### config.mk
export PLATFORM = asap7
export DESIGN_NAME = mem_arbiter
export DESIGN_NICKNAME = d
export VERILOG_FILES = /design/src/rtl/cpu_types_pkg.sv /design/src/rtl/stall_timer.sv /design/src/rtl/mem_arbiter.sv
export SDC_FILE = /design/constraint.sdc
export NUM_CORES = 1
export LEC_CHECK = 0
export ABC_AREA = 1
export BUFFER_PORTS_ARGS = -buffer_cell BUFx2_ASAP7_75t_R
export CAP_MARGIN = 30
export CELL_PAD_IN_SITES_DETAIL_PLACEMENT = 0
export CELL_PAD_IN_SITES_GLOBAL_PLACEMENT = 2
export CORE_ASPECT_RATIO = 1.25
export CORE_MARGIN = 1.2
export CORE_UTILIZATION = 18
export CORNER = WC
export DETAILED_ROUTE_END_ITERATION = 6
export HOLD_SLACK_MARGIN = 10.0
export PLACE_DENSITY_LB_ADDON = 0.1
export SLEW_MARGIN = 15
export SYNTH_ARGS = -nofsm -noshare
export SYNTH_HDL_FRONTEND = slang
export SYNTH_HIERARCHICAL = 1
export SYNTH_MINIMUM_KEEP_SIZE = 0
export SYNTH_SLANG_ARGS = --single-unit
### constraint.sdc
# times in ps, capacitances in fF
create_clock -name CLK -period 500 [get_ports CLK]
set_input_delay 50 -clock CLK [delete_from_list [all_inputs] [get_ports CLK]]
set_output_delay 50 -clock CLK [all_outputs]
set_load 5 [all_outputs]
### src/rtl/cpu_types_pkg.sv
// Shared types for the memory arbiter: RAM status, arbiter state and the debug view.
package cpu_types_pkg;

  typedef enum logic [1:0] {
    FREE   = 2'd0,
    BUSY   = 2'd1,
    ACCESS = 2'd2,
    ERROR  = 2'd3
  } ramstate_t;

  typedef enum logic [1:0] {
    IDLE = 2'd0,
    IACC = 2'd1,
    DACC = 2'd2,
    ERR  = 2'd3
  } arb_state_t;

  typedef struct packed {
    arb_state_t  state;
    logic [2:0]  starve_cnt;
    logic [7:0]  stall_cnt;
  } arb_dbg_t;

endpackage

### src/rtl/stall_timer.sv
// Counts stalled access cycles; expired flags the stall cycle that would reach TIMEOUT.
module stall_timer #(
  parameter int unsigned TIMEOUT = 255
) (
  input  logic       clk,
  input  logic       rst,
  input  logic       clear,
  input  logic       enable,
  output logic [7:0] count,
  output logic       expired
);

  always_ff @(posedge clk) begin
    if (rst || clear) begin
      count <= 8'd0;
    end else if (enable) begin
      count <= count + 8'd1;
    end
  end

  // Combinational so the FSM leaves on the very edge the count reaches TIMEOUT.
  assign expired = enable && (({1'b0, count} + 9'd1) >= 9'(TIMEOUT));

endmodule

### src/rtl/mem_arbiter.sv
// Two-requester arbiter (instruction/data) for a single RAM port with anti-starvation and timeout.
module mem_arbiter
  import cpu_types_pkg::*;
#(
  parameter int unsigned STARVE_MAX = 4,
  parameter int unsigned TIMEOUT    = 255
) (
  input  logic        CLK,
  input  logic        RST,
  input  logic        iREN,
  input  logic [31:0] iaddr,
  output logic [31:0] iload,
  output logic        iwait,
  input  logic        dREN,
  input  logic        dWEN,
  input  logic [31:0] daddr,
  input  logic [31:0] dstore,
  output logic [31:0] dload,
  output logic        dwait,
  output logic        ramREN,
  output logic        ramWEN,
  output logic [31:0] ramaddr,
  output logic [31:0] ramstore,
  input  logic [31:0] ramload,
  input  ramstate_t   ramstate,
  output logic        err,
  output logic        gnt_d,
  output arb_dbg_t    dbg
);

  // Handshake: a requester holds its REN/WEN (and address/data) until its wait
  // output drops for one cycle; that cycle carries the load data. Dropping the
  // request earlier abandons the access without a completion pulse.

  localparam logic [2:0] STARVE_LIM = 3'(STARVE_MAX);

  arb_state_t state_q, state_d, st;
  logic [2:0] starve_cnt;
  logic [7:0] stall_cnt;
  logic       d_req, in_acc, gnt_req, i_done, d_done, expired;

  assign d_req   = dREN | dWEN;
  assign in_acc  = (state_q == IACC) || (state_q == DACC);
  assign gnt_req = (state_q == IACC) ? iREN : d_req;
  assign i_done  = !RST && (state_q == IACC) && iREN  && (ramstate == ACCESS);
  assign d_done  = !RST && (state_q == DACC) && d_req && (ramstate == ACCESS);
  // Reset forces the reset-value outputs even before the state register clears.
  assign st      = RST ? IDLE : state_q;

  stall_timer #(.TIMEOUT(TIMEOUT)) u_stall_timer (
    .clk     (CLK),
    .rst     (RST),
    .clear   (!in_acc),
    .enable  (in_acc && (ramstate != ACCESS)),
    .count   (stall_cnt),
    .expired (expired)
  );

  always_ff @(posedge CLK) begin
    if (RST) begin
      state_q <= IDLE;
    end else begin
      state_q <= state_d;
    end
  end

  always_comb begin
    state_d = state_q;
    case (state_q)
      IDLE: begin
        if (d_req) begin
          state_d = (iREN && (starve_cnt == STARVE_LIM)) ? IACC : DACC;
        end else if (iREN) begin
          state_d = IACC;
        end
      end
      IACC, DACC: begin
        if (ramstate == ERROR)       state_d = ERR;
        else if (!gnt_req)           state_d = IDLE;
        else if (ramstate == ACCESS) state_d = IDLE;
        else if (expired)            state_d = ERR;
      end
      ERR:     state_d = ERR;
      default: state_d = IDLE;
    endcase
  end

  always_ff @(posedge CLK) begin
    if (RST) begin
      starve_cnt <= 3'd0;
    end else if ((state_q == IDLE) && (state_d == IACC)) begin
      starve_cnt <= 3'd0;
    end else if ((state_q == IDLE) && (state_d == DACC) && iREN &&
                 (starve_cnt != STARVE_LIM)) begin
      starve_cnt <= starve_cnt + 3'd1;
    end
  end

  always_comb begin
    ramREN   = 1'b0;
    ramWEN   = 1'b0;
    ramaddr  = 32'd0;
    ramstore = 32'd0;
    gnt_d    = 1'b0;
    err      = 1'b0;
    iwait    = !i_done;
    dwait    = !d_done;
    iload    = i_done ? ramload : 32'd0;
    dload    = d_done ? ramload : 32'd0;
    case (st)
      IACC: begin
        ramREN  = 1'b1;
        ramaddr = iaddr;
      end
      DACC: begin
        ramaddr  = daddr;
        ramstore = dstore;
        gnt_d    = 1'b1;
        ramWEN   = dWEN;
        ramREN   = !dWEN;
      end
      ERR:     err = 1'b1;
      default: ;
    endcase
  end

  assign dbg = '{state: state_q, starve_cnt: starve_cnt, stall_cnt: stall_cnt};

endmodule

==> impl_metrics.py, run 1 <==
metrics = {
    "routing": {
        "via_per_inst": 5.67,
        "dr_total_vias": 3828,
        "drc": 0,
        "drt_pre_antenna_iters": 5,
        "drt-initial-drc-count": 57,
        "wire_per_inst_um": 2.18,
        "postRouteAntennaNets": 0,
        "drt-total-wl_mm": 1.47,
    },
    "timing": {
        "period_minus_slack_ps": 490,
        "setup_viol": 0,
        "fmax_ghz": 2.04,
        "max_slew_margin_pct": 44.6,
        "tns_ps": 0,
        "layout_setup_ws_ps": 10.1,
        "whs_ps": 17.9,
        "fin_crit_sh_pct": 98.0,
        "fin_skew_ps": 2.87,
        "worst-slew-pin-transition_ps": 177,
        "final_max_slew_viol_count": 0,
        "rsz0062_at_grt": "yes",
        "hold_viol_final": 0,
    },
    "final_layout": {
        "drive_gt1_share_pct": 77.4,
        "final_cells": 675,
        "diodes": 0,
        "num-nets-final": 699,
        "synthToLayoutAreaGrowth_pct": 64.4,
    },
    "critical_path": {
        "crit_arrival_ps": 440,
        "cp_max_fo": 61,
        "reg2regPathDepth": 13,
        "rrSetupSlack_ps": 34,
        "crit_end": "ramaddr[3]",
        "start_kind": "flip-flop",
        "required_ps": 450,
        "worstSetupPathType": "flip-flop to output pin",
        "crit_path_start": "state_q[0]$_SDFF_PP0_",
        "critPathCaptureType": "output pin",
        "r2r_end": "state_q[0]$_SDFF_PP0_",
        "r2r_start": "state_q[0]$_SDFF_PP0_",
    },
    "place": {
        "dpl.cell_count": 659,
        "gp_congestion": 0.550,
        "place_ws_ps": 43.3,
        "dp_hpwl_mm": 1.26,
        "port_buffers": 281,
    },
    "die": {
        "io_pins": 282,
        "die-area_sq_um": 261,
        "start_util_pct": 18.4,
        "die_x_um": 14.7,
        "die_h_um": 17.8,
        "core.rowCount": 56,
        "core_area_sq_um": 185,
    },
    "global_routing": {
        "overflow": 0,
        "first_global_vias": 3740,
        "grt_pass1_wl_mm": 2.07,
        "grt_max_degree": 62,
        "track_usage_pct": 6.30,
    },
    "synth": {
        "syn_avg_cell_area_sq_um": 0.110,
        "synth_ff_type": "DFFHQNx1",
        "synth_seq_area_share_pct": 11.2,
        "netlist_area_sq_um": 33.9,
        "synth.most_common_cell": "AND2x2",
        "yosysWarnings": 33,
        "synthTopCellsByCount": "AND2x2 (70), AO32x1 (32), AND2x4 (31), BUFx2 (31), INVx1 (22)",
        "ys_ff_latch": 13,
        "syn-num-nets": 444,
        "async_flop_share_pct": 0,
        "syn_inst": 309,
        "yosysTopAreaCell": "AND2x2",
        "synthDominantCellAreaShare_pct": 18.0,
        "synthTopCellsByArea": "AND2x2 (18%), AND2x4 (13%), DFFHQNx1 (11%), AO32x1 (11%), BUFx2 (6.7%)",
        "synth.distinct_cells": 28,
    },
    "clocking": {
        "clk_pin_slew_ps": 28,
        "htreeDepth": 1,
        "root_buffer": "BUFx4",
        "clockBufferDepth": 2,
        "clkSinkCount": 13,
        "cts-buffers-inserted": 3,
        "cts_tree": "done",
        "worstSkewPairLatency_ps": 71,
    },
    "min_path": {
        "hp-start": "ramstate[0]",
        "min_path_type": "input port to flip-flop",
    },
    "pwr": {
        "power_density_nw_per_um2": 2210,
        "ir_worst_vdd_uv": 799,
        "design_power_total_mw": 0.124,
        "p_leak_nw": 1000,
    },
    "run": {
        "cap_violations": 0,
    },
    "outcome": {
        "status": "finished, final reports clean",
    },
}
cells in the final DEF (no fill, tap or decap), types with 4 or more instances in the layout:
master,synthesis,routed
INVx1,22,21
AND2x2,70,70
NAND3x1,4,4
NAND2x1,11,11
NOR2x2,8,12
AO32x1,32,32
NAND2x2,6,6
BUFx2,31,279
NOR2x1,13,13
INVx2,4,4
AOI21x1,10,10
BUFx3,15,15
AND2x4,31,31
DFFHQNx1,13,13
AO21x1,11,11
OAI21x1,5,5
area by class of cell:
| type | instances | area, sq um |
|---|---|---|
| flip-flops and latches | 13 | 3.79 |
| repair buffers | 300 | 22.8 |
| clock buffers | 4 | 0.379 |
| fillers | 994 | 129 |
| multi-input cells | 217 | 24.0 |
| inverters | 29 | 1.53 |
| well taps | 112 | 3.27 |
kinds of logic after synthesis:
family / share of synthesized area (%)
AO/OA/AOI/OAI: 19.6
AND/OR/NAND/NOR: 48.5
XOR/XNOR: 0.945
buffers and inverters: 19.8
flip-flops: 11.2
power breakdown:
part / switching (mW) / internal (mW) / total [mW]
logic: 0.0442 / 0.0328 / 0.0780
registers: 0.00106 / 0.0257 / 0.0268
clock network: 0.00884 / 0.00996 / 0.0188
total: 0.0541 / 0.0684 / 0.124
registers in the layout, summed over array words and instances, names as in the netlist:
signal and count:
state_q 2, u_stall_timer/count 8, starve_cnt 3
per-layer routing:
metal / up-vias / global-route usage [%] / wire length (um)
M1: 1492 / - / -
M2: 1804 / 11.5 / 457
M3: 347 / 12.2 / 636
M4: 181 / 2.79 / 192
M5: 2 / 4.58 / 186
M6: 2 / 0 / 0
M7: - / 0 / 0
through the flow:
| stage | util (%) | cell area (sq um) |
|---|---|---|
| floorplan | - | 33.9 |
| global placement | 29.0 | 53.5 |
| detailed placement | 29.0 | 53.5 |
| CTS | 29.7 | 54.7 |
| global route | 30.2 | 55.8 |
| finish | 30.2 | 55.8 |
worst max-delay path, cell delays in order (launching register included):
cell and delay, ps:
DFFHQNx1 94, BUFx2 44, NAND2x2 21, NOR2x2 30, BUFx10 56, AO32x1 62, BUFx2 44
worst min path at each step:
stage                     slack, ps                     to  depth (start not counted)
final                            18  state_q[1]$_SDFF_PP0_                          3
after global routing             18  state_q[1]$_SDFF_PP0_                          3
after CTS                        18  state_q[1]$_SDFF_PP0_                          3
after detailed placement         87  state_q[0]$_SDFF_PP0_                          2
after global placement           88  state_q[0]$_SDFF_PP0_                          2
after floorplan                  41  state_q[0]$_SDFF_PP0_                          1
what timing repair did:
action                                  in CTS  in global routing
setup buffers                                4                  3
endpoints found under the hold margin        1                  0
hold buffers                                 1                  0
gates cloned                                 3                  1
gates resized for setup                      5                 27
pin swaps                                    1                  0
endpoints found under the setup margin     116                 80
Power figures use the tool's default switching activity.
==> run 2, diff against run 1 <==
Settings changed: PLACE_DENSITY_LB_ADDON 0.1 to 0.08.
==> impl_metrics.py, run 2 (same netlist as run 1, synthesis figures left out) <==
metrics = {
    "timing": {
        "worst-slew-pin-transition_ps": 180,
        "final_max_slew_viol_count": 0,
        "max_slew_margin_pct": 43.8,
        "fmax_ghz": 2.05,
        "setup_viol": 0,
        "fin_skew_ps": 3.90,
        "hold_viol_final": 0,
        "rsz0062_at_grt": "yes",
        "fin_crit_sh_pct": 97.5,
        "period_minus_slack_ps": 487,
    },
    "die": {
        "io_pins": 282,
        "start_util_pct": 18.4,
        "die-area_sq_um": 261,
        "die_x_um": 14.7,
        "core.rowCount": 56,
        "die_h_um": 17.8,
        "core_area_sq_um": 185,
    },
    "critical_path": {
        "cp_num_buf_inv": 3,
        "cp_max_fo": 61,
        "cp_top_family": "buffers and inverters",
        "slowest_delay_ps": 95,
        "required_ps": 450,
        "crit_arrival_ps": 437,
        "start_kind": "flip-flop",
        "cp_cell_sequence": "BUFx3, NAND2x2, NOR2x2, BUFx6f, AO32x1, BUFx2",
        "slowest_stage": "DFFHQNx1",
        "worstSetupPathType": "flip-flop to output pin",
        "critPathCaptureType": "output pin",
    },
    "outcome": {
        "status": "finished, final reports clean",
    },
    "final_layout": {
        "largest_reg_flops": 8,
        "top_register": "u_stall_timer/count",
        "final_cells": 669,
        "layout_common_cells": "BUFx2 (287), AND2x2 (70), AO32x1 (32)",
        "design_area_sq_um": 55.1,
        "fill_cells": 983,
        "diodes": 0,
        "drive_gt1_share_pct": 77.2,
        "num-nets-final": 693,
        "synthToLayoutAreaGrowth_pct": 62.2,
        "reg_top3": "u_stall_timer/count (8), starve_cnt (3), state_q (2)",
        "layout_commonest_cell": "BUFx2",
    },
    "global_routing": {
        "grt_max_degree": 62,
        "overflow": 0,
        "grt_pass1_wl_mm": 2.10,
        "track_usage_pct": 6.42,
        "first_global_vias": 3678,
    },
    "pwr": {
        "comb_power_share_pct": 60.3,
        "ir_worst_vdd_uv": 895,
        "p_switching_mw": 0.0536,
        "sequentialPowerShare_pct": 21.0,
        "power_density_nw_per_um2": 2320,
        "swShare_pct": 42.0,
        "clkPwrFrac_pct": 18.6,
        "design_power_total_mw": 0.128,
        "p_int_mw": 0.0731,
        "p_leak_nw": 970,
    },
    "routing": {
        "postRouteAntennaNets": 0,
        "dr_total_vias": 3757,
        "via_per_inst": 5.62,
        "drt-m2-wl_um": 444,
        "wire_per_inst_um": 2.21,
        "route.m4.wl_um": 220,
        "m3_length_um": 630,
        "drt-total-wl_mm": 1.48,
        "routed.top_layer": "M5",
        "drt_pre_antenna_iters": 4,
        "drt-initial-drc-count": 73,
        "drc": 0,
    },
    "clocking": {
        "clk_pin_slew_ps": 30,
        "cts-buffers-inserted": 3,
        "root_buffer": "BUFx4",
        "clockBufferDepth": 2,
        "htreeDepth": 1,
        "worstSkewPairLatency_ps": 72,
        "cts_tree": "done",
        "clkSinkCount": 13,
    },
    "run": {
        "cap_violations": 0,
    },
    "min_path": {
        "min_path_type": "input port to flip-flop",
    },
    "place": {
        "port_buffers": 281,
        "gp_congestion": 0.538,
        "dpl.cell_count": 655,
        "placed_cell_area_sq_um": 53.3,
        "dp_hpwl_mm": 1.27,
    },
}
[run 2: cell type report]
type	count	area [sq um]	area share (%)
clock buffer	4	0.510	0.927
inverter	29	1.52	2.75
multi-input combinational	216	23.9	43.4
sequential	13	3.79	6.89
tap	112	3.27	5.93
timing repair buffer	295	22.1	40.1
[run 2: worst reg2reg max path, stage by stage, from the launching register on]
cell      delay [ps]
DFFHQNx1          95
BUFx6f            41
BUFx3             33
NAND2x2           18
NAND2x1           27
NOR2x1            59
OAI21x1           35
AOI21x1           29
INVx1             19
NAND2x1           20
NAND2x1           17
AOI21x1           21
OAI21x1           18
AOI21x1           18
[run 2: worst paths after layout]
path / from / to / slack [ps] / cells after the start
worst max-delay path: state_q[0]$_SDFF_PP0_ / ramaddr[4] / 13 / 6
worst min-delay path: ramstate[0] / state_q[1]$_SDFF_PP0_ / 21 / 3
worst max register to register: state_q[0]$_SDFF_PP0_ / state_q[0]$_SDFF_PP0_ / 33 / 13
worst min register to register: u_stall_timer/count[3]$_SDFFE_PP0P_ / u_stall_timer/count[3]$_SDFFE_PP0P_ / 98 / 1
[run 2: power groups by stage]
stage | sequential (mW) | combinational, mW | clock (mW)
floorplan | 0.0276 | 0.0526 | 0
global placement | 0.0282 | 0.0758 | 0
detailed placement | 0.0282 | 0.0756 | 0
CTS | 0.0269 | 0.0776 | 0.0242
global route | 0.0269 | 0.0807 | 0.0252
finish | 0.0269 | 0.0770 | 0.0238
[run 2: stage by stage]
stage / utilization (%) / TNS [ps] / setup slack [ps] / hold WS [ps]
floorplan: - / 0 / 68.2 / 41.3
global placement: 28.9 / 0 / 41.1 / 88.2
detailed placement: 28.9 / 0 / 34.1 / 87.9
CTS: 29.7 / 0 / 1.85 / 20.4
global route: 29.8 / -146 / -7.38 / 20.6
finish: 29.8 / 0 / 12.5 / 21.5
[run 2: routing by layer]
metal  global-route usage, %  vias to the layer above
M7                         0                        -
M6                         0                        0
M5                      4.67                        0
M4                      3.72                      179
M3                      12.2                      354
M2                      11.1                     1745
M1                         -                     1479
[run 2: what timing repair did]
| item | CTS | global route |
|---|---|---|
| hold buffers | 1 | 0 |
| endpoints found under the setup margin | 64 | 28 |
| gates cloned | 2 | 1 |
| setup buffers | 5 | 1 |
| pin swaps | 1 | 0 |
| gates resized for setup | 5 | 1 |
| hold endpoints to repair | 1 | 0 |
